This design was run with a modified .lib file in place of the original IHP SG13G2 PDK's. Gate delays, capacitances and power were changed (see the excerpt below), so these are not the results of the original IHP SG13G2. The PDK's .lef, .gds and wire RC files are unchanged.

### config.mk
export PLATFORM = ihp-sg13g2
export DESIGN_NAME = glyph_sequencer
export DESIGN_NICKNAME = d
export VERILOG_FILES = /design/src/rtl/glyph_pkg.sv /design/src/rtl/glyph_rom.sv /design/src/rtl/glyph_sequencer.sv
export SDC_FILE = /design/constraint.sdc
export NUM_CORES = 1
export LEC_CHECK = 0
export BUFFER_PORTS_ARGS = -buffer_cell sg13g2_buf_2
export CORE_MARGIN = 24
export CORE_UTILIZATION = 32
export CTS_CLUSTER_SIZE = 6
export DETAILED_ROUTE_END_ITERATION = 8
export LIB_FILES = /design/modified/sg13g2_stdcell_typ_1p20V_25C.lib
export PLACE_DENSITY = 0.47
export SLEW_MARGIN = 20
export SYNTH_ARGS = -nofsm -noshare
export SYNTH_HDL_FRONTEND = slang
export SYNTH_HIERARCHICAL = 1
export SYNTH_SLANG_ARGS = --single-unit
export TNS_END_PERCENT = 30
### constraint.sdc
create_clock -name clk -period 2.91 [get_ports clk]
set_clock_uncertainty 0.2 [all_clocks]
set_input_delay 0.582 -clock clk [delete_from_list [all_inputs] [get_ports clk]]
set_output_delay 0.582 -clock clk [all_outputs]
set_load 0.02 [all_outputs]
### src/rtl/glyph_pkg.sv
// Shared types and constants for the 5x7 LED matrix glyph sequencer.
// Holds the state encoding, the 5-column font, the glyph codes and the
// message order, plus a helper that maps a message index to a glyph code.
package glyph_pkg;

    localparam int unsigned ROW_W      = 7;
    localparam int unsigned COL_W      = 5;
    localparam int unsigned IDX_W      = 2;
    localparam int unsigned NUM_GLYPHS = 3;

    typedef enum logic [0:0] {
        SHOW  = 1'b0,
        BLANK = 1'b1
    } state_e;

    // Glyph codes index the first dimension of FONT.
    localparam logic [IDX_W-1:0] GLYPH_A    = 2'd0;
    localparam logic [IDX_W-1:0] GLYPH_G    = 2'd1;
    localparam logic [IDX_W-1:0] GLYPH_ZERO = 2'd2;

    // Message order: position 0 is shown first.
    localparam logic [0:2][IDX_W-1:0] MSG_ORDER = '{GLYPH_A, GLYPH_G, GLYPH_ZERO};

    // Per-column row bytes, columns C1..C5, bit0 = L1.
    localparam logic [0:2][0:4][ROW_W-1:0] FONT = '{
        '{7'h00, 7'h6E, 7'h6E, 7'h6E, 7'h00},   // "A"
        '{7'h00, 7'h3E, 7'h3E, 7'h36, 7'h06},   // "G"
        '{7'h00, 7'h3E, 7'h3E, 7'h3E, 7'h00}    // "0"
    };

    // Message position to glyph code; unused positions map to "A".
    function automatic logic [IDX_W-1:0] msg_glyph(input logic [IDX_W-1:0] idx);
        logic [IDX_W-1:0] g;
        case (idx)
            2'd1:    g = MSG_ORDER[1];
            2'd2:    g = MSG_ORDER[2];
            default: g = MSG_ORDER[0];
        endcase
        return g;
    endfunction

endpackage

### src/rtl/glyph_rom.sv
// Combinational font lookup.
// Ports:
//   glyph  - glyph code (0..NUM_GLYPHS-1)
//   col    - one-hot column strobe, col[0] = C1
//   row_c  - 7-bit row pattern; 0 for zero/multi-hot columns or unknown glyphs
module glyph_rom
    import glyph_pkg::*;
(
    input  logic [IDX_W-1:0] glyph,
    input  logic [COL_W-1:0] col,
    output logic [ROW_W-1:0] row_c
);

    logic [2:0] col_idx;
    logic       col_ok;

    // One-hot column to column index; anything else is not a valid column.
    always_comb begin
        col_idx = 3'd0;
        col_ok  = 1'b0;
        case (col)
            5'b00001: begin col_idx = 3'd0; col_ok = 1'b1; end
            5'b00010: begin col_idx = 3'd1; col_ok = 1'b1; end
            5'b00100: begin col_idx = 3'd2; col_ok = 1'b1; end
            5'b01000: begin col_idx = 3'd3; col_ok = 1'b1; end
            5'b10000: begin col_idx = 3'd4; col_ok = 1'b1; end
            default:  begin col_idx = 3'd0; col_ok = 1'b0; end
        endcase
    end

    // Font read, dark when the column or glyph is out of range.
    always_comb begin
        row_c = '0;
        if (col_ok && (glyph < IDX_W'(NUM_GLYPHS))) begin
            row_c = FONT[glyph][col_idx];
        end
    end

endmodule

### src/rtl/glyph_sequencer.sv
// Row-data source for a 5x7 LED matrix. Walks a fixed message of glyphs,
// holding each for FRAMES_PER_CHAR frames followed by BLANK_FRAMES dark
// frames. Row and column are re-registered together so they stay aligned.
// Ports:
//   clk       - system clock
//   rst_n     - synchronous active-low reset
//   col       - one-hot column strobe from the scanner, col[0] = C1
//   en        - display enable; 0 freezes counters and darkens rows
//   col_q     - col delayed one cycle, drives the matrix columns
//   row       - row pattern aligned with col_q, row[0] = L1
//   char_idx  - message position currently shown
//   blanking  - 1 while in the BLANK state
module glyph_sequencer
    import glyph_pkg::*;
#(
    parameter int unsigned FRAMES_PER_CHAR = 50,
    parameter int unsigned BLANK_FRAMES    = 5,
    parameter int unsigned MSG_LEN         = 3
) (
    input  logic             clk,
    input  logic             rst_n,
    input  logic [COL_W-1:0] col,
    input  logic             en,
    output logic [COL_W-1:0] col_q,
    output logic [ROW_W-1:0] row,
    output logic [IDX_W-1:0] char_idx,
    output logic             blanking
);

    localparam int unsigned FMAX   = (FRAMES_PER_CHAR > BLANK_FRAMES) ? FRAMES_PER_CHAR : BLANK_FRAMES;
    localparam int unsigned FMAX2  = (FMAX > 2) ? FMAX : 2;
    localparam int unsigned FCNT_W = $clog2(FMAX2);

    localparam logic [FCNT_W-1:0] SHOW_LAST  = FCNT_W'(FRAMES_PER_CHAR - 1);
    localparam logic [FCNT_W-1:0] BLANK_LAST = FCNT_W'((BLANK_FRAMES > 0) ? (BLANK_FRAMES - 1) : 0);
    localparam logic [IDX_W-1:0]  CHAR_LAST  = IDX_W'(MSG_LEN - 1);

    localparam logic [0:0] S_SHOW  = 1'(SHOW);
    localparam logic [0:0] S_BLANK = 1'(BLANK);

    logic [0:0]        state_q, state_n;
    logic [FCNT_W-1:0] fcnt_q, fcnt_n;
    logic [IDX_W-1:0]  char_n;
    logic [IDX_W-1:0]  char_inc_c;
    logic              prev_c1_q;
    logic              primed_q, primed_n;
    logic              is_c1_c;
    logic              step_c;
    logic [IDX_W-1:0]  glyph_c;
    logic [ROW_W-1:0]  rom_row_c;
    logic [ROW_W-1:0]  row_d_c;

    // Frame boundary: rising edge of the C1 strobe, honoured only when enabled.
    assign is_c1_c = (col == 5'b00001);
    assign step_c  = is_c1_c && !prev_c1_q && en;

    assign char_inc_c = (char_idx == CHAR_LAST) ? '0 : (char_idx + IDX_W'(1));

    // Next-state logic. The first boundary after reset only opens frame 1
    // of glyph 0, so every glyph gets its full frame count.
    always_comb begin
        state_n  = state_q;
        fcnt_n   = fcnt_q;
        char_n   = char_idx;
        primed_n = primed_q;
        if (step_c) begin
            if (!primed_q) begin
                primed_n = 1'b1;
            end else begin
                case (state_q)
                    S_SHOW: begin
                        if (fcnt_q == SHOW_LAST) begin
                            fcnt_n = '0;
                            if (BLANK_FRAMES > 0) begin
                                state_n = S_BLANK;
                            end else begin
                                char_n = char_inc_c;
                            end
                        end else begin
                            fcnt_n = fcnt_q + FCNT_W'(1);
                        end
                    end
                    S_BLANK: begin
                        if (fcnt_q == BLANK_LAST) begin
                            state_n = S_SHOW;
                            fcnt_n  = '0;
                            char_n  = char_inc_c;
                        end else begin
                            fcnt_n = fcnt_q + FCNT_W'(1);
                        end
                    end
                    default: begin
                        state_n = S_SHOW;
                        fcnt_n  = '0;
                    end
                endcase
            end
        end
    end

    // Rows follow the next-state values so a new glyph starts on the
    // first column of its frame.
    assign glyph_c = msg_glyph(char_n);

    glyph_rom u_rom (
        .glyph (glyph_c),
        .col   (col),
        .row_c (rom_row_c)
    );

    assign row_d_c = (en && (state_n == S_SHOW)) ? rom_row_c : '0;

    // State, counters and aligned output registers.
    always_ff @(posedge clk) begin
        if (!rst_n) begin
            state_q   <= S_SHOW;
            fcnt_q    <= '0;
            char_idx  <= '0;
            primed_q  <= 1'b0;
            prev_c1_q <= 1'b0;
            col_q     <= '0;
            row       <= '0;
            blanking  <= 1'b0;
        end else begin
            state_q   <= state_n;
            fcnt_q    <= fcnt_n;
            char_idx  <= char_n;
            primed_q  <= primed_n;
            prev_c1_q <= is_c1_c;
            col_q     <= col;
            row       <= row_d_c;
            blanking  <= (state_n == S_BLANK);
        end
    end

endmodule

### ihp-sg13g2_excerpts/config.mk
# From ihp-sg13g2/config.mk (excerpt)
# A value set with ?= is a default, which the design's own settings replace.
export DONT_USE_CELLS += \
sg13g2_lgcp_1 \
sg13g2_sighold \
sg13g2_slgcp_1 \
sg13g2_dfrbp_2
export CORE_MARGIN ?= 17.5
export PLACE_DENSITY ?= 0.65
export MIN_ROUTING_LAYER    ?= Metal2
export MAX_ROUTING_LAYER    ?= Metal5
### ihp-sg13g2_excerpts/tech.lef
# From ihp-sg13g2/lef/sg13g2_tech.lef (excerpt)
LAYER Metal1
  TYPE ROUTING ;
  DIRECTION HORIZONTAL ;
  PITCH 0.42 ;
  WIDTH 0.16 ;
END Metal1
LAYER Metal2
  TYPE ROUTING ;
  DIRECTION VERTICAL ;
  PITCH 0.48 ;
  WIDTH 0.20 ;
END Metal2
LAYER Metal3
  TYPE ROUTING ;
  DIRECTION HORIZONTAL ;
  PITCH 0.42 ;
  WIDTH 0.20 ;
END Metal3
LAYER Metal4
  TYPE ROUTING ;
  DIRECTION VERTICAL ;
  PITCH 0.48 ;
  WIDTH 0.20 ;
END Metal4
LAYER Metal5
  TYPE ROUTING ;
  DIRECTION HORIZONTAL ;
  PITCH 0.42 ;
  WIDTH 0.20 ;
END Metal5
# From ihp-sg13g2/lef/sg13g2_stdcell.lef (excerpt)
SITE CoreSite
  CLASS CORE ;
  SIZE 0.48 BY 3.78 ;
END CoreSite
### ihp-sg13g2_excerpts/setRC.tcl
# From ihp-sg13g2/setRC.tcl (excerpt)
# Resistance in kohm and capacitance in pF, per um of wire. Final timing uses extracted values instead.
set_layer_rc -layer Metal2 -resistance 2.53519E-03 -capacitance 1.69121E-04
set_layer_rc -layer Metal3 -resistance 1.54329E-03 -capacitance 1.82832E-04
set_layer_rc -layer Metal4 -resistance 6.31424E-04 -capacitance 1.66454E-04
set_layer_rc -layer Metal5 -resistance 6.84051E-04 -capacitance 8.57431E-05
set_wire_rc -signal -resistance 2.07259E-03 -capacitance 1.73072E-04
set_wire_rc -clock -resistance 2.48603E-03 -capacitance 1.44812E-04
### ihp-sg13g2_excerpts/modified/cells.lib
/* modified .lib (not the original values) */
/* An excerpt, not the whole library; the values are the modified ones that the flow read. It holds,
   for a selection of cell families, the type with the most total area after synthesis of run 1.
   Some cells of the worst setup path after synthesis of run 1 are included. Delay tables are given
   for some arcs of that path, cut to the rows and columns near its slews and loads. Of an arc's
   conditions, only those that set its delay on the path are kept. The other tables are samples, cut
   to their first index points. Everything else is left out. */
/* /design/modified/sg13g2_stdcell_typ_1p20V_25C.lib (modified) */
library (sg13g2_stdcell_typ_1p20V_25C) {
  delay_model : table_lookup;
  capacitive_load_unit (1,pf);
  leakage_power_unit : "1pW";
  time_unit : "1ns";
  voltage_unit : "1V";
  nom_voltage : 1.2;
  power_lut_template (POWER_7x7ds1) {
    variable_1 : input_transition_time;
    variable_2 : total_output_net_capacitance;
  }
  lu_table_template (TIMING_DELAY_7x7ds1) {
    variable_1 : input_net_transition;
    variable_2 : total_output_net_capacitance;
  }
  power_lut_template (passive_POWER_7x1ds1) {
    variable_1 : input_transition_time;
  }
  cell (sg13g2_a21oi_1) {
    area : 9.072;
    cell_leakage_power : 145.386;
    pin (Y) {
      direction : "output";
      function : "!((A1*A2)+B1)";
      max_capacitance : 0.3;
      timing () {
        related_pin : "A1";
        timing_sense : negative_unate;
        timing_type : combinational;
        cell_rise (TIMING_DELAY_7x7ds1) {
          index_1 ("0.0186, 0.0966");
          index_2 ("0.001, 0.0234, 0.039");
          values ( \
            "0.0501939, 0.191212, 0.287548", \
            "0.0777331, 0.225943, 0.322732" \
          );
        }
      }
    }
    pin (A1) {
      direction : "input";
      capacitance : 0.00298378;
    }
    pin (A2) {
      direction : "input";
      capacitance : 0.003019;
    }
    pin (B1) {
      direction : "input";
      capacitance : 0.00284951;
    }
  }
  cell (sg13g2_and2_1) {
    area : 9.072;
    cell_leakage_power : 250.45;
    pin (X) {
      direction : "output";
      function : "(A*B)";
      max_capacitance : 0.3;
      internal_power () {
        related_pin : "B";
        rise_power (POWER_7x7ds1) {
          index_1 ("0.0186, 0.0966, 0.174");
          index_2 ("0.001, 0.0234");
          values ( \
            "0.00421153, 0.00442844", \
            "0.00407866, 0.00427283", \
            "0.00405445, 0.00421631" \
          );
        }
      }
    }
    pin (A) {
      direction : "input";
      capacitance : 0.00340703;
    }
    pin (B) {
      direction : "input";
      capacitance : 0.0033984;
    }
  }
  cell (sg13g2_and3_2) {
    area : 12.7008;
    pin (X) {
      direction : "output";
      function : "(A*B*C)";
      max_capacitance : 0.6;
      timing () {
        related_pin : "B";
        timing_sense : positive_unate;
        timing_type : combinational;
        cell_rise (TIMING_DELAY_7x7ds1) {
          index_1 ("0.3294, 0.6408");
          index_2 ("0.001, 0.0468");
          values ( \
            "0.250803, 0.358386", \
            "0.31955, 0.435139" \
          );
        }
      }
    }
    pin (A) {
      direction : "input";
      capacitance : 0.00342298;
    }
    pin (B) {
      direction : "input";
      capacitance : 0.00338211;
    }
    pin (C) {
      direction : "input";
      capacitance : 0.00338731;
    }
  }
  cell (sg13g2_buf_16) {
    area : 45.36;
    cell_leakage_power : 2272.04;
    pin (X) {
      direction : "output";
      function : "A";
      max_capacitance : 4.8;
      timing () {
        related_pin : "A";
        timing_sense : positive_unate;
        timing_type : combinational;
        cell_rise (TIMING_DELAY_7x7ds1) {
          index_1 ("0.0186, 0.0966");
          index_2 ("0.001, 0.3744");
          values ( \
            "0.0537308, 0.124744", \
            "0.0898656, 0.162025" \
          );
        }
      }
    }
    pin (A) {
      direction : "input";
      capacitance : 0.0182434;
    }
  }
  cell (sg13g2_dfrbpq_1) {
    area : 48.9888;
    cell_leakage_power : 842.351;
    pin (Q) {
      direction : "output";
      function : "IQ";
      max_capacitance : 0.3;
      timing () {
        related_pin : "CLK";
        timing_sense : non_unate;
        timing_type : rising_edge;
        cell_rise (TIMING_DELAY_7x7ds1) {
          index_1 ("0.0186, 0.0966, 0.174");
          index_2 ("0.001, 0.0234, 0.039");
          values ( \
            "0.12505, 0.177245, 0.211898", \
            "0.155106, 0.207762, 0.242507", \
            "0.175642, 0.2282, 0.262937" \
          );
        }
      }
    }
    pin (CLK) {
      direction : "input";
      capacitance : 0.00312974;
      internal_power () {
        rise_power (passive_POWER_7x1ds1) {
          index_1 ("0.0186, 0.0966");
          values ( \
            "0.00684902, 0.00660951" \
          );
        }
      }
    }
    pin (D) {
      direction : "input";
      capacitance : 0.00160417;
    }
    pin (RESET_B) {
      direction : "input";
      capacitance : 0.00574793;
    }
    ff (IQ,IQN) {
      clear : "RESET_B'";
      clocked_on : "CLK";
      next_state : "D";
    }
  }
  cell (sg13g2_inv_1) {
    area : 5.4432;
    cell_leakage_power : 61.7431;
    pin (Y) {
      direction : "output";
      function : "!(A)";
      max_capacitance : 0.3;
      timing () {
        related_pin : "A";
        timing_sense : negative_unate;
        timing_type : combinational;
        cell_rise (TIMING_DELAY_7x7ds1) {
          index_1 ("0.0186, 0.0966, 0.174");
          index_2 ("0.001, 0.0234");
          values ( \
            "0.0201534, 0.083199", \
            "0.0390367, 0.124831", \
            "0.0484701, 0.157809" \
          );
        }
      }
    }
    pin (A) {
      direction : "input";
      capacitance : 0.00312552;
    }
  }
  cell (sg13g2_mux2_1) {
    area : 18.144;
    cell_leakage_power : 475.434;
    pin (X) {
      direction : "output";
      function : "(!S*A0)+(S*A1)";
      max_capacitance : 0.3;
      timing () {
        related_pin : "S";
        timing_sense : negative_unate;
        timing_type : combinational;
        when : "(A0 * !A1)";
        cell_fall (TIMING_DELAY_7x7ds1) {
          index_1 ("0.0186, 0.0966, 0.174");
          index_2 ("0.0234, 0.039");
          values ( \
            "0.221059, 0.260076", \
            "0.257037, 0.296186", \
            "0.279885, 0.319195" \
          );
        }
      }
    }
    pin (A0) {
      direction : "input";
      capacitance : 0.0035591;
    }
    pin (A1) {
      direction : "input";
      capacitance : 0.0036923;
    }
    pin (S) {
      direction : "input";
      capacitance : 0.0064644;
    }
  }
  cell (sg13g2_nand2_1) {
    area : 7.2576;
    pin (Y) {
      direction : "output";
      function : "!(A*B)";
      max_capacitance : 0.3;
      timing () {
        related_pin : "B";
        timing_sense : negative_unate;
        timing_type : combinational;
        cell_fall (TIMING_DELAY_7x7ds1) {
          index_1 ("0.0186, 0.0966");
          index_2 ("0.001, 0.0234");
          values ( \
            "0.0441767, 0.161501", \
            "0.0752149, 0.207976" \
          );
        }
      }
    }
    pin (A) {
      direction : "input";
      capacitance : 0.00360741;
    }
    pin (B) {
      direction : "input";
      capacitance : 0.00372265;
    }
  }
  cell (sg13g2_nand4_1) {
    area : 10.8864;
    cell_leakage_power : 152.925;
    pin (Y) {
      direction : "output";
      function : "!(A*B*C*D)";
      max_capacitance : 0.3;
      internal_power () {
        related_pin : "D";
        rise_power (POWER_7x7ds1) {
          index_1 ("0.0186, 0.0966");
          index_2 ("0.001, 0.0234, 0.039");
          values ( \
            "0.00139768, 0.00137523, 0.00137363", \
            "0.0012766, 0.00132541, 0.00129487" \
          );
        }
      }
    }
    pin (A) {
      direction : "input";
      capacitance : 0.00358879;
    }
    pin (B) {
      direction : "input";
      capacitance : 0.00376292;
    }
    pin (C) {
      direction : "input";
      capacitance : 0.00378634;
    }
    pin (D) {
      direction : "input";
      capacitance : 0.00374917;
    }
  }
  cell (sg13g2_nor3_1) {
    area : 9.072;
    cell_leakage_power : 101.74;
    pin (Y) {
      direction : "output";
      function : "!(A+B+C)";
      max_capacitance : 0.3;
      timing () {
        related_pin : "C";
        timing_sense : negative_unate;
        timing_type : combinational;
        cell_rise (TIMING_DELAY_7x7ds1) {
          index_1 ("0.0186, 0.0966");
          index_2 ("0.001, 0.0234, 0.039");
          values ( \
            "0.0560694, 0.261021, 0.400367", \
            "0.0815266, 0.291026, 0.430919" \
          );
        }
      }
    }
    pin (A) {
      direction : "input";
      capacitance : 0.00325186;
    }
    pin (B) {
      direction : "input";
      capacitance : 0.00326404;
    }
    pin (C) {
      direction : "input";
      capacitance : 0.00313066;
    }
  }
  cell (sg13g2_o21ai_1) {
    area : 9.072;
    cell_leakage_power : 176.03;
    pin (Y) {
      direction : "output";
      function : "!((A1+A2)*B1)";
      max_capacitance : 0.3;
      timing () {
        related_pin : "A1";
        timing_sense : negative_unate;
        timing_type : combinational;
        cell_rise (TIMING_DELAY_7x7ds1) {
          index_1 ("0.0186, 0.0966");
          index_2 ("0.001, 0.0234");
          values ( \
            "0.0655047, 0.219154", \
            "0.0934413, 0.250911" \
          );
        }
      }
    }
    pin (A1) {
      direction : "input";
      capacitance : 0.00407958;
    }
    pin (A2) {
      direction : "input";
      capacitance : 0.00404213;
    }
    pin (B1) {
      direction : "input";
      capacitance : 0.00388365;
    }
  }
  cell (sg13g2_or3_1) {
    area : 12.7008;
    cell_leakage_power : 180.446;
    pin (X) {
      direction : "output";
      function : "(A+B+C)";
      max_capacitance : 0.3;
      timing () {
        related_pin : "A";
        timing_sense : positive_unate;
        timing_type : combinational;
        cell_rise (TIMING_DELAY_7x7ds1) {
          index_1 ("0.0186, 0.0966");
          index_2 ("0.001, 0.0234, 0.039");
          values ( \
            "0.0516451, 0.105758, 0.140726", \
            "0.0843536, 0.138782, 0.173718" \
          );
        }
      }
    }
    pin (A) {
      direction : "input";
      capacitance : 0.00282771;
    }
    pin (B) {
      direction : "input";
      capacitance : 0.00275512;
    }
    pin (C) {
      direction : "input";
      capacitance : 0.00261936;
    }
  }
  cell (sg13g2_tiehi) {
    area : 7.2576;
    cell_leakage_power : 93.4864;
    pin (L_HI) {
      direction : "output";
      function : "1";
    }
  }
  cell (sg13g2_xnor2_1) {
    area : 14.5152;
    cell_leakage_power : 233.72;
    pin (Y) {
      direction : "output";
      function : "!(A^B)";
      max_capacitance : 0.3;
      timing () {
        related_pin : "A";
        timing_sense : non_unate;
        timing_type : combinational;
        cell_rise (TIMING_DELAY_7x7ds1) {
          index_1 ("0.0186, 0.0966, 0.174");
          index_2 ("0.001, 0.0234");
          values ( \
            "0.0429729, 0.147268", \
            "0.0647309, 0.172681", \
            "0.0782473, 0.19463" \
          );
        }
      }
    }
    pin (A) {
      direction : "input";
      capacitance : 0.00573423;
    }
    pin (B) {
      direction : "input";
      capacitance : 0.00519008;
    }
  }
}
Results with the modified .lib:
Word-level counts from Yosys, hierarchy flattened

Cells that the tools add are included.

$add $sub $neg: 2
Multiply operators: 0
Div/mod/pow operators: 0
$lt $le $gt $ge: 3
Eq/ne operators: 10
Shifts and indexed selects: 0
Multiplexer cells: 22
Bitwise logic cells: 4
Reductions and logical operators: 8

Operator list:

| kind                  | number |
|---|---|
| $bmux W35 S2          | 1 |
| $mux W35              | 2 |
| $bmux W7 S3           | 1 |
| $mux W7               | 2 |
| $mux W6               | 2 |
| $pmux W3 S4           | 1 |
| $pmux W6 S2           | 1 |
| $mux W2               | 5 |
| $add A6 B1 Y6 const B | 1 |
| $eq A6 B3 Y1 const B  | 1 |
| $eq A6 B6 Y1 const B  | 1 |
| $eq A5 B1 Y1 const B  | 1 |
| $eq A5 B2 Y1 const B  | 1 |
| $eq A5 B3 Y1 const B  | 1 |
| $eq A5 B4 Y1 const B  | 1 |
| $eq A5 B5 Y1 const B  | 1 |
| $mux W1               | 5 |
| $reduce_or A5 Y1      | 1 |
| $eq A2 B2 Y1 const B  | 2 |
| $ge A4 B4 Y1 const B  | 1 |
| $logic_and A1 B1 Y1   | 4 |
| $not A3 Y4            | 1 |
| $pmux W2 S2           | 1 |
| $ge A3 B3 Y1 const B  | 1 |
| other kinds (9)       | 10 |

Bits in registers: 23
Bits in latches: 0
RAM bits: 0
Memory bits (read-only): 0
Input port bits: 8
Output and inout bits: 15
Memories: 0

Depth between registers and ports, before layout

Gate-level depths: netlist of run 1.

Depth after elaboration: 15
Depth in mapped cells: 11

Modules after synthesis

Netlist of run 1, hierarchy kept.

By module, submodules not included:

| module          | instances | cells each | area an instance (um^2) | sequential area each (um^2) |
|---|---|---|---|---|
| glyph_sequencer | 1         | 110        | 2008.5                  | 1126.7 |
| glyph_rom       | 1         | 30         | 306.6                   | 0.0 |

Worst setup path after synthesis of run 1

OpenSTA, ideal clock, no wires.

Path type: input to register
Start: in en
End: reg row[2]
Library setup time: 0.106 ns
Arrival: 2.179 ns
Required time: 2.604 ns
Setup slack: 0.426 ns
Cell stages on the path: 11
Cell sequence: buf_16 -> nand3b_1 -> nor4_2 -> and3_2 -> mux2_1 -> nand2_2 -> nand4_1 -> nand4_1 -> buf_1 -> nand2_1 -> nor3_1

Longest elaborated chain between the ends: 11
Elaborated cells on any way between the ends: 18
Those cells by class: order compare: 1; eq/ne: 2; mux: 9; bitwise: 2; reduce/logical: 4

RTL lines:

| what                                         | line                   | RTL |
|---|---|---|
| start: declaration                           | glyph_sequencer.sv:23  | `input logic en,` |
| $logic_and A1 B1 Y1 (*)                      | glyph_sequencer.sv:55  | `assign step_c = is_c1_c && !prev_c1_q && en;` |
| $mux W2 (*)                                  | glyph_sequencer.sv:66  | `if (step_c) begin` |
| $eq A2 B2 Y1 or $eq A2 B1 Y1 (tied branches) | glyph_pkg.sv:34        | `case (idx)` |
| $pmux W2 S2 (*)                              | glyph_pkg.sv:34        |  |
| net glyph_c[0]                               | glyph_sequencer.sv:49  | `logic [IDX_W-1:0] glyph_c;` |
| $not A2 Y3 (not written as such)             | glyph_rom.sv:35        | `row_c = FONT[glyph][col_idx];` |
| $bmux W35 S2                                 | glyph_rom.sv:35        |  |
| $mux W35 (not written as such) (2 in a row)  | glyph_rom.sv:35        |  |
| $bmux W7 S3                                  | glyph_rom.sv:35        |  |
| $mux W7 (not written as such) (2 in a row)   | glyph_rom.sv:35        |  |
| end signal: assignment                       | glyph_sequencer.sv:131 | `row <= row_d_c;` |
| end: declaration                             | glyph_sequencer.sv:25  | `output logic [ROW_W-1:0] row,` |

Mark *: on every way through the listed nets, which the timed path passes. The rest lies on a longest branch. The select of a mux whose other input is x is not followed.
A chain may end at the register's enable or synchronous reset.

Worst setup path in the final report of run 1

Start: in col[3]
End: reg row[1]

Longest elaborated chain between the ends: 13
Elaborated cells on any way between the ends: 28
Those cells by class: order compare: 1; eq/ne: 7; mux: 11; bitwise: 3; reduce/logical: 6

RTL lines:

| what                                         | line                  | RTL |
|---|---|---|
| start: declaration                           | glyph_sequencer.sv:22 | `input logic [COL_W-1:0] col,` |
| $eq A5 B1 Y1 (*)                             | glyph_sequencer.sv:54 | `assign is_c1_c = (col == 5'b00001);` |
| $logic_and A1 B1 Y1 (*) (2 in a row)         | glyph_sequencer.sv:55 |  |
| $mux W2 (*)                                  | glyph_sequencer.sv:66 |  |
| $eq A2 B2 Y1 or $eq A2 B1 Y1 (tied branches) | glyph_pkg.sv:34       |  |
| $pmux W2 S2 (*)                              | glyph_pkg.sv:34       |  |
| net glyph_c[1]                               | glyph_sequencer.sv:49 |  |
| $not A2 Y3 (not written as such)             | glyph_rom.sv:35       |  |
| $bmux W35 S2                                 | glyph_rom.sv:35       |  |
| $mux W35 (not written as such) (2 in a row)  | glyph_rom.sv:35       |  |
| $bmux W7 S3                                  | glyph_rom.sv:35       |  |
| $mux W7 (not written as such) (2 in a row)   | glyph_rom.sv:35       |  |

Marked as above.

Cells and area after synthesis of run 1, for the excerpt's cell types

Cells by type:

| library cell                  | number | area of all instances (um^2) |
|---|---|---|
| dfrbpq_1                      | 23     | 1126.7 |
| and2_1                        | 11     | 99.8 |
| nand4_1                       | 9      | 98.0 |
| nor3_1                        | 9      | 81.6 |
| a21oi_1                       | 8      | 72.6 |
| mux2_1                        | 4      | 72.6 |
| nand2_1                       | 10     | 72.6 |
| o21ai_1                       | 6      | 54.4 |
| buf_16                        | 1      | 45.4 |
| inv_1                         | 8      | 43.5 |
| xnor2_1                       | 2      | 29.0 |
| or3_1                         | 2      | 25.4 |
| and3_2                        | 1      | 12.7 |
| tiehi                         | 1      | 7.3 |
| types not in the excerpt (20) | 45     | 473.5 |
| total                         | 140    | 2315.1 |

Cell delays on the worst setup path before layout of run 1

OpenSTA, ideal clock, no wires.

Path type: input to register
Arrival at the input port: 0.5820 ns

Arc by arc:

| library cell | arc    | edge in and out | slew at the input (ns) | fanout | load (pF) | cell delay (ns) | output arrival (ns) |
|---|---|---|---|---|---|---|---|
| buf_16       | A to X | rise to rise    | 0.0000                 | 9      | 0.0320    | 0.0510          | 0.6330 |
| nand3b_1     | B to Y | rise to fall    | 0.0202                 | 2      | 0.0082    | 0.1272          | 0.7601 |
| nor4_2       | D to Y | fall to rise    | 0.1196                 | 8      | 0.0315    | 0.2853          | 1.0455 |
| and3_2       | B to X | rise to rise    | 0.3301                 | 4      | 0.0261    | 0.3099          | 1.3554 |
| mux2_1       | S to X | rise to fall    | 0.0956                 | 6      | 0.0274    | 0.2665          | 1.6219 |
| nand2_2      | A to Y | fall to rise    | 0.1122                 | 4      | 0.0156    | 0.0898          | 1.7117 |
| nand4_1      | C to Y | rise to fall    | 0.0749                 | 1      | 0.0036    | 0.1501          | 1.8617 |
| nand4_1      | C to Y | fall to rise    | 0.1078                 | 2      | 0.0063    | 0.1086          | 1.9703 |
| buf_1        | A to X | rise to rise    | 0.0821                 | 1      | 0.0039    | 0.0819          | 2.0522 |
| nand2_1      | B to Y | rise to fall    | 0.0275                 | 1      | 0.0030    | 0.0586          | 2.1108 |
| nor3_1       | C to Y | fall to rise    | 0.0384                 | 1      | 0.0016    | 0.0680          | 2.1788 |

Arrival: 2.1788 ns
Required time: 2.6044 ns
Setup slack: 0.4256 ns

Results with the modified .lib:
==> impl_metrics.tcl, run 1 <==
set metrics [dict create \
    cp_data_arrival_time_ns 2.21 \
    post-route-drc-count 0 \
    routed_wirelength_um 3940 \
    synth.distinct_cells 34 \
    rsz0062_at_grt "false" \
    grt_pass1_wl_um 6230 \
    hp-start "primed_q$_SDFFE_PN0P_" \
    synthTopCellsByCount "dfrbpq_1, and2_1, nand2_1" \
    synth.largest_area_cell "dfrbpq_1" \
    grtUsageTotal_pct 3.18 \
    setup_viol 0 \
    p_leak_nw 417 \
    antenna_found_initial 0 \
    synth_area_sq_mm 0.00232 \
    vias_per_cell 5.39 \
    timing.rr.end "row[1]$_SDFF_PN0_" \
    drv_slew 0 \
    hold_slack_ns 0.0574 \
    rows 21 \
    synth-simple-area-share_pct 31.2 \
    globalplace.congestion 0.494 \
    synth_xor_area_share_pct 2.51 \
    start_util_pct 34.3 \
    reg2reg_depth 9 \
    slew_headroom_pct 90.1 \
    avgSynthCellArea_sq_um 16.5 \
    clkTransAtPathRegs_ns 0.04 \
    cts_tree "done" \
    maxCapViolCount 0 \
    drive_gt1_share_pct 19.5 \
    fin_crit_ns 2.33 \
    worst_pin_slew_ns 0.247 \
    die_area_sq_mm 0.0177 \
    hold_path_depth 2 \
    numPortBuffers 22 \
    wl_metal4_um 24 \
    synthMuxAreaShare_pct 3.13 \
    htreeDepth 2 \
    ys_ff_latch 23 \
    grt_pass1_vias 985 \
    crit_path_end_kind "flop" \
    grt_util_metal3_pct 4.76 \
    root_buffer "buf_4" \
    metal3RoutedLength_um 1600 \
    drt_first_pass_iters 4 \
    cts_buffer_depth 2 \
    wl_metal2_um 2310 \
    areaGrowthSynthToFinish_pct 17.2 \
    die_x_um 133 \
    synth_comb_area_leader "simple AND/OR/NAND/NOR gates" \
    seqPwrFrac_pct 64.1 \
    hpwl_um 3180 \
    p_clk_share_pct 28.2 \
    hold_violations 0 \
    fin_crit_sh_pct 80.2 \
    grt_max_degree 9 \
    reg2reg_from "fcnt_q[2]$_SDFFE_PN0P_" \
    ir_drop_mv 1.64 \
    ys.warnings.count 4 \
    synthFlopType "dfrbpq_1" \
    overflow 0 \
    ant_nets 0 \
    n_fill_cell 435 \
    regToRegSetupSlack_ns 0.91 \
    cts-buffers-inserted 5 \
    die_h_um 133 \
    fmax_mhz 429 \
    multiInputGateArea_sq_mm 0.00104 \
    cts_setup_buffers 0 \
    required_ns 2.78 \
    layout.nets 199 \
    taps 0 \
    synth.most_common_cell "dfrbpq_1" \
    p_int_w 0.000320 \
    ff_latch_area_sq_mm 0.00113 \
    clk_latency_ns 0.19 \
    netlist.area_leader.share_pct 48.7 \
    pwr-share-comb_pct 7.6 \
    drt_iter0_markers 46 \
    metal2_usage_pct 8.40 \
    p_sw_w 0.0000981 \
    clock_sinks 23 \
    synth-seq-area-share_pct 48.7 \
    synthTopCellsByArea "dfrbpq_1, and2_1, nand4_1" \
    drv_fanout 0 \
    hold-path-endpoint "primed_q$_SDFFE_PN0P_" \
    diodes 0 \
    num_io_pins 23 \
    cts.repair.resized 0 \
    wl_per_cell_um 20.8 \
    hold_buffers 0 \
    synth_compound_area_share_pct 8.15 \
    switching_share_pct 23.4 \
    path_max_fanout 7 \
    cp-start-kind "primary input" \
    vias 1025 \
    coreArea_sq_mm 0.00674 \
    fin_setup_tns_ns 0 \
    grt-busiest-layer "Metal2" \
    hp-class "reg2reg" \
    outcome "finished clean" \
    syn_inst 140 \
    critPathKind "in2reg" \
    p_per_area_mw_per_mm2 154 \
    metal4_usage_pct 0 \
]
[how the worst max path moves through the flow]
| stage | from | end | slack (ns) | depth (start not counted) |
|---|---|---|---|---|
| 2_1_floorplan | en | row[2]$_SDFF_PN0_ | 0.43 | 11 |
| 3_3_place_gp | col[3] | row[1]$_SDFF_PN0_ | 0.47 | 10 |
| 3_5_place_dp | col[3] | row[1]$_SDFF_PN0_ | 0.38 | 10 |
| 4_1_cts | col[3] | row[1]$_SDFF_PN0_ | 0.57 | 10 |
| 5_1_grt | col[3] | row[1]$_SDFF_PN0_ | 0.44 | 10 |
| 6_report | col[3] | row[1]$_SDFF_PN0_ | 0.58 | 10 |
[kinds of logic after synthesis]
family	count (synthesis)
muxes	4
and+or+nand+nor	73
xor gates and xnor gates	4
other	2
AOI/OAI and AO/OA	19
buffers and inverters	15
DFF	23
[layout by cell type, fill, tap and decap left out, types with 2 or more instances in the layout]
master | synthesis | final
a21o_1 | 2 | 2
a21oi_1 | 8 | 8
a22oi_1 | 2 | 2
and2_1 | 11 | 11
buf_1 | 6 | 7
buf_2 | 0 | 22
buf_4 | 0 | 5
dfrbpq_1 | 23 | 23
inv_1 | 8 | 9
mux2_1 | 4 | 4
nand2_1 | 10 | 10
nand3b_1 | 2 | 2
nand4_1 | 9 | 9
nor2_1 | 9 | 9
nor2b_1 | 6 | 6
nor2b_2 | 2 | 2
nor3_1 | 9 | 9
nor4_2 | 2 | 2
o21ai_1 | 6 | 6
or2_1 | 2 | 2
or3_1 | 2 | 2
tiehi | 1 | 23
xnor2_1 | 2 | 2
xor2_1 | 2 | 2
[cell type report]
type / instances / share of cell area, %
inverter: 8 / 1.60
multi-input combinational: 100 / 38.4
clock inverter: 1 / 0.201
sequential: 23 / 41.5
timing repair buffer: 29 / 9.22
clock buffer: 5 / 2.67
tie: 24 / 6.42
[registers in the layout, indices dropped and copies added, names as in the netlist]
name       flops
char_idx       2
primed_q       1
fcnt_q         6
prev_c1_q      1
row            7
col_q          5
state_q        1
[stage by stage]
stage               power, W  cell area, sq um  utilization [%]  worst slack (ns)  instances
detailed placement  0.000304              2640             39.1             0.379        184
floorplan           0.000293              2470                -             0.426        162
CTS                 0.000426              2710             40.2             0.573        190
global placement    0.000304              2640             39.1             0.468        184
finish              0.000419              2710             40.2             0.577        190
global route        0.000444              2710             40.2             0.438        190
[power groups by stage]
stage	logic, W	clock network, W	registers, W
after floorplan	0.0000180	0	0.000275
after global placement	0.0000320	0	0.000272
after detailed placement	0.0000319	0	0.000272
after CTS	0.0000320	0.000126	0.000268
after global routing	0.0000362	0.000140	0.000268
final	0.0000319	0.000118	0.000269
[critical path, cell delays in order]
cell      delay [ns]
buf_2           0.09
nand2b_1        0.18
nor4_2          0.19
and3_2          0.26
mux2_1          0.29
nand2_2         0.12
nand4_1         0.16
nand4_1         0.13
nand2_1         0.09
nor3_1          0.11
[layer usage]
metal / share of wire [%] / vias to the layer above
Metal1: - / 571
Metal2: 59 / 446
Metal3: 41 / 8
Metal4: 0.61 / 0
Metal5: 0 / -
No activity file was read; power rests on OpenSTA's default activity.
==> run 2, diff against run 1 <==
Settings changed: ABC_AREA from default to 1, PLACE_DENSITY 0.47 to 0.48.
Clock period 2.91 ns to 2.2 ns, I/O delays scaled along.
Results with the modified .lib:
==> run 2 against run 1 <==
Against the previous run: sequential power up 32%; setup slack lost 0.30 ns; global-route usage shrank 0.22 points; cell area down 4.9%; worst hold slack gained 0.022 ns; combinational power grew 17%; core utilization rose by 1.6 points; largest cell class unchanged; largest power group unchanged.
==> impl_metrics.tcl, run 2 <==
set metrics [dict create \
    outcome "finished clean" \
    vias 921 \
    post-route-drc-count 0 \
    largest_register "row" \
    synthFlopType "dfrbpq_1" \
    grt_pass1_wl_um 5620 \
    taps 0 \
    cts.repair.resized 0 \
    synthTopCellsByCount "nor2_1, inv_1, dfrbpq_1" \
    coreArea_sq_mm 0.00617 \
    die_area_sq_mm 0.0169 \
    start_util_pct 34.7 \
    synth_area_sq_mm 0.00214 \
    layout.nets 202 \
    netlist.area_leader.share_pct 52.6 \
    clkTransAtPathRegs_ns 0.04 \
    fin_crit_ns 1.93 \
    cts_buffer_depth 2 \
    reg2reg_from "fcnt_q[4]$_SDFFE_PN0P_" \
    overflow 0 \
    crit_end "row[2]$_SDFF_PN0_" \
    cts-buffers-inserted 5 \
    ys.warnings.count 4 \
    num_io_pins 23 \
    required_ns 2.06 \
    vias_per_cell 4.77 \
    cp_data_arrival_time_ns 1.79 \
    ir_drop_mv 1.26 \
    syn_inst 143 \
    grtUsageTotal_pct 2.96 \
    final_common_cell "nor2_1" \
    n_fill_cell 409 \
    hp-class "reg2reg" \
    crit_buf_inv 4 \
    cp_cell_sequence "buf_2 -> inv_2 -> nand2_2 -> nor4_2 -> nand2_2 -> xnor2_1 -> nor2_1 -> inv_1 -> nor3_1 -> nand3_1 -> o21ai_1 -> inv_1 -> nor4_1" \
    synth-seq-area-share_pct 52.6 \
    cp_top_family "simple AND/OR/NAND/NOR gates" \
    fin_crit_sh_pct 87.6 \
    fin_setup_tns_ns 0 \
    p_per_area_mw_per_mm2 212 \
    root_buffer "buf_4" \
    hpwl_um 2920 \
    fin_cells 193 \
    place_inst 187 \
    hp-start "fcnt_q[5]$_SDFFE_PN0P_" \
    areaGrowthSynthToFinish_pct 20.4 \
    cts_tree "done" \
    grt_pass1_vias 982 \
    final_area_sq_mm 0.00258 \
    die_h_um 130 \
    post_dp_cell_area_sq_mm 0.00250 \
    routed_wirelength_um 3460 \
    largest_register_ffs 7 \
    cts_setup_buffers 0 \
    hold_violations 0 \
    grt_max_degree 9 \
    crit_path_top_delay_cell "nor4_2" \
    antenna_found_initial 0 \
    rsz0062_at_grt "false" \
    avgSynthCellArea_sq_um 15.0 \
    p_leak_nw 362 \
    slew_headroom_pct 90.0 \
    reg2reg_depth 12 \
    htreeDepth 2 \
    crit_cells 13 \
    critical_path.startpoint "col[4]" \
    diodes 0 \
    clk_latency_ns 0.19 \
    drt_iter0_markers 39 \
    crit_path_end_kind "flop" \
    globalplace.congestion 0.463 \
    place_ws_ns 0.0712 \
    drt_first_pass_iters 4 \
    hold_path_depth 2 \
    ant_nets 0 \
    clock_sinks 23 \
    slowest_delay_ns 0.19 \
    p_total_w 0.000548 \
    final_cell_mix "nor2_1, inv_1, dfrbpq_1, tiehi, buf_2" \
    critPathKind "in2reg" \
    numPortBuffers 22 \
    die_x_um 130 \
    drv_slew 0 \
    synth.most_common_cell "nor2_1" \
    synthTopCellsByArea "dfrbpq_1, nor2_1, inv_1" \
    drv_fanout 0 \
    rows 20 \
    timing.rr.end "row[2]$_SDFF_PN0_" \
    fin_ws_ns 0.272 \
    wl_per_cell_um 17.9 \
    setup_viol 0 \
    path_max_fanout 4 \
    regToRegSetupSlack_ns 0.34 \
    synth.distinct_cells 23 \
    fmax_mhz 519 \
    synth.largest_area_cell "dfrbpq_1" \
    drive_gt1_share_pct 21.8 \
    ys_ff_latch 23 \
    reg_top3 "row x7, fcnt_q x6, col_q x5" \
    cp-start-kind "primary input" \
    worst_pin_slew_ns 0.250 \
    maxCapViolCount 0 \
    hold_buffers 0 \
]
==> run 2: cell types whose count changed in the layout (fill, tap and decap cells not counted), sizes merged, moves of 4 or more <==
cell and delta:
nor2 +21, inv +18, and2 -11, nand4 -9
nor4 +6, buf -4, mux2 -4
==> run 2: cells by family (layout without fill, tap and decap cells) <==
logic type / after synthesis / in the layout / synth area share [%]
other: 2 / 24 / 0.677
DFF: 23 / 23 / 52.6
buffers and inverters: 29 / 57 / 7.79
and+or+nand+nor: 77 / 77 / 32.9
AOI/OAI and AO/OA: 9 / 9 / 4.06
xor gates and xnor gates: 3 / 3 / 2.03
==> run 2: area by class of cell <==
class                           instances  area, sq um  share of cell area (%)
Tie cell                               24          174                    6.75
Timing Repair Buffer                   25          221                    8.58
Multi-Input combinational cell         89          835                    32.3
Inverter                               26          145                    5.63
Clock buffer                            5         72.6                    2.81
Sequential cell                        23         1130                    43.7
Clock inverter                          1         5.44                   0.211
==> run 2: report_power, final <==
group	internal [W]	total (W)	switching [W]
Sequential	0.000354	0.000355	0.000000990
Clock	0.0000587	0.000155	0.0000960
Combinational	0.00000931	0.0000373	0.0000280
==> run 2: how the worst min path moves through the flow <==
stage                                  end  slack, ns
finish              fcnt_q[5]$_SDFFE_PN0P_       0.08
global route        fcnt_q[2]$_SDFFE_PN0P_       0.10
CTS                 fcnt_q[5]$_SDFFE_PN0P_       0.08
detailed placement  fcnt_q[5]$_SDFFE_PN0P_       0.07
global placement    fcnt_q[5]$_SDFFE_PN0P_       0.07
floorplan           fcnt_q[5]$_SDFFE_PN0P_       0.05
==> run 2: per-stage QoR <==
stage          util (%)  hold slack (ns)
2_1_floorplan         -           0.0519
3_3_place_gp       40.6           0.0696
3_5_place_dp       40.6           0.0718
4_1_cts            41.8           0.0821
5_1_grt            41.8            0.104
6_report           41.8           0.0792
==> run 2: routing by layer <==
metal | global-route usage, % | wire length (um) | vias up
Metal5 | 0 | 0 | -
Metal4 | 0 | 13 | 0
Metal3 | 5.10 | 1600 | 4
Metal2 | 6.93 | 1840 | 375
Metal1 | - | - | 542
==> run 2: worst register-to-register path, stage delays in order (launching register included) <==
cell and delay, ns:
dfrbpq_1 0.16, nor2_1 0.07, nand3_1 0.13, nor3_1 0.20, nand2_2 0.16, xnor2_1 0.11, nor2_1 0.12, inv_1 0.07
nor3_1 0.10, nand3_1 0.13, o21ai_1 0.08, inv_1 0.06, nor4_1 0.15
==> run 3, diff against run 2 <==
Settings changed: ABC_AREA 1 to default, PLACE_DENSITY 0.48 to 0.47.
Results with the modified .lib:
==> run 3 against run 2 <==
Against the previous run: critical path depth down 3; sequential power about the same; clock power about the same; flip-flop and latch count unchanged; critical path type unchanged; largest cell class unchanged; highest routed layer unchanged.
==> impl_metrics.tcl, run 3 (same netlist as run 1, synthesis figures left out) <==
set metrics [dict create \
    vias_per_cell 5.50 \
    grt_pass1_vias 1080 \
    antenna_found_initial 0 \
    multiInputGateArea_sq_mm 0.00105 \
    clk_latency_ns 0.18 \
    required_ns 2.07 \
    p_per_area_mw_per_mm2 201 \
    post-route-drc-count 0 \
    areaGrowthSynthToFinish_pct 19.0 \
    grt_max_degree 9 \
    wl_per_cell_um 20.7 \
    drt_iter0_markers 46 \
    routed_wirelength_um 4030 \
    taps 0 \
    worst_pin_slew_ns 0.411 \
    die_x_um 133 \
    reg_top3 "row x7, fcnt_q x6, col_q x5" \
    drv_fanout 0 \
    root_buffer "buf_4" \
    largest_register_ffs 7 \
    fin_setup_tns_ns 0 \
    coreArea_sq_mm 0.00674 \
    diodes 0 \
    maxCapViolCount 0 \
    rows 21 \
    fin_ws_ns 0.183 \
    grt_pass1_wl_um 6620 \
    place_ws_ns -0.00798 \
    cp_cell_sequence "buf_2 -> nand2b_1 -> nor4_2 -> and3_2 -> mux2_2 -> nand2_2 -> nand4_1 -> nand4_1 -> nand2_1 -> nor3_1" \
    globalplace.congestion 0.500 \
    outcome "finished clean" \
    vias 1072 \
    drt_first_pass_iters 4 \
    critPathKind "in2reg" \
    drive_gt1_share_pct 20.0 \
    final_cell_mix "dfrbpq_1, tiehi, buf_2" \
    htreeDepth 2 \
    drv_slew 0 \
    ff_latch_area_sq_mm 0.00113 \
    fmax_mhz 496 \
    crit_path_top_delay_cell "mux2_2" \
    slowest_delay_ns 0.25 \
    ant_nets 0 \
    die_area_sq_mm 0.0177 \
    metal4_usage_pct 0 \
    critPathMostFrequentCell "nand4_1" \
    rsz0062_at_grt "false" \
    hold_buffers 0 \
    grt_util_metal3_pct 5.02 \
    clkTransAtPathRegs_ns 0.05 \
    fin_crit_sh_pct 91.7 \
    hp-class "reg2reg" \
    hpwl_um 3370 \
    crit_path_end_kind "flop" \
    cts_tree "done" \
    numPortBuffers 22 \
    p_total_w 0.000552 \
    cp_data_arrival_time_ns 1.89 \
    cts.repair.resized 0 \
    clock_sinks 23 \
    largest_register "row" \
    cts_buffer_depth 2 \
    die_h_um 133 \
    finalCoreUtilization_pct 40.8 \
    n_fill_cell 440 \
    overflow 0 \
    ir_drop_mv 1.61 \
    hold_violations 0 \
    start_util_pct 34.3 \
    setup_viol 0 \
    slew_headroom_pct 83.6 \
    fin_crit_ns 2.02 \
    grtUsageTotal_pct 3.39 \
    cts-buffers-inserted 5 \
    path_max_fanout 5 \
    regToRegSetupSlack_ns 0.33 \
    layout.nets 204 \
    metal2_usage_pct 8.99 \
    cts_setup_buffers 0 \
    num_io_pins 23 \
    grt-busiest-layer "Metal2" \
    p_leak_nw 408 \
    cp-start-kind "primary input" \
]
==> run 3: cell count changes in the layout (fill, tap and decap cells not counted), moves of 3 or more <==
cell	delta
nor2_1	-18
inv_1	-16
and2_1	+11
buf_1	+9
nand4_1	+9
nor4_1	-7
a21oi_1	+3
nand2_1	+3
nor2_2	-3
o21ai_1	+3
==> run 3: worst paths after layout <==
kind,startpoint,end,cells past startpoint
setup reg to reg,prev_c1_q$_SDFF_PN0_,row[2]$_SDFF_PN0_,9
hold reg to reg,primed_q$_SDFFE_PN0P_,primed_q$_SDFFE_PN0P_,2
hold / removal,primed_q$_SDFFE_PN0P_,primed_q$_SDFFE_PN0P_,2
setup / recovery,col[3],row[2]$_SDFF_PN0_,10
==> run 3: worst max-delay path: cells and delay by family <==
family	cells	cell delay (ns)
multiplexers	1	0.25
AND/OR/NAND/NOR	8	1.12
buffers and inverters	1	0.06
==> run 3: metal layers <==
layer	routed length [um]	up-vias
Metal2	2300	455
Metal3	1630	29
Metal1	-	588
Metal5	0	-
Metal4	99	0
==> run 3: power breakdown <==
part	switching (W)	internal [W]
sequential	0.000000982	0.000354
combinational	0.0000326	0.0000111
clock	0.0000945	0.0000587
total	0.000128	0.000424
==> run 3: area by class of cell <==
| cell class | count | area share, % |
|---|---|---|
| Inverter | 8 | 1.58 |
| Timing Repair Buffer | 34 | 10.4 |
| Clock buffer | 5 | 2.64 |
| Clock inverter | 1 | 0.198 |
| Sequential cell | 23 | 40.9 |
| Tie cell | 24 | 6.32 |
| Multi-Input combinational cell | 100 | 37.9 |
==> run 3: metrics by stage <==
step / area [sq um] / cells / hold slack, ns
after floorplan: 2480 / 162 / 0.0293
after global placement: 2680 / 189 / 0.0469
after detailed placement: 2680 / 189 / 0.0499
after CTS: 2750 / 195 / 0.0603
after global routing: 2750 / 195 / 0.0654
final: 2750 / 195 / 0.0569
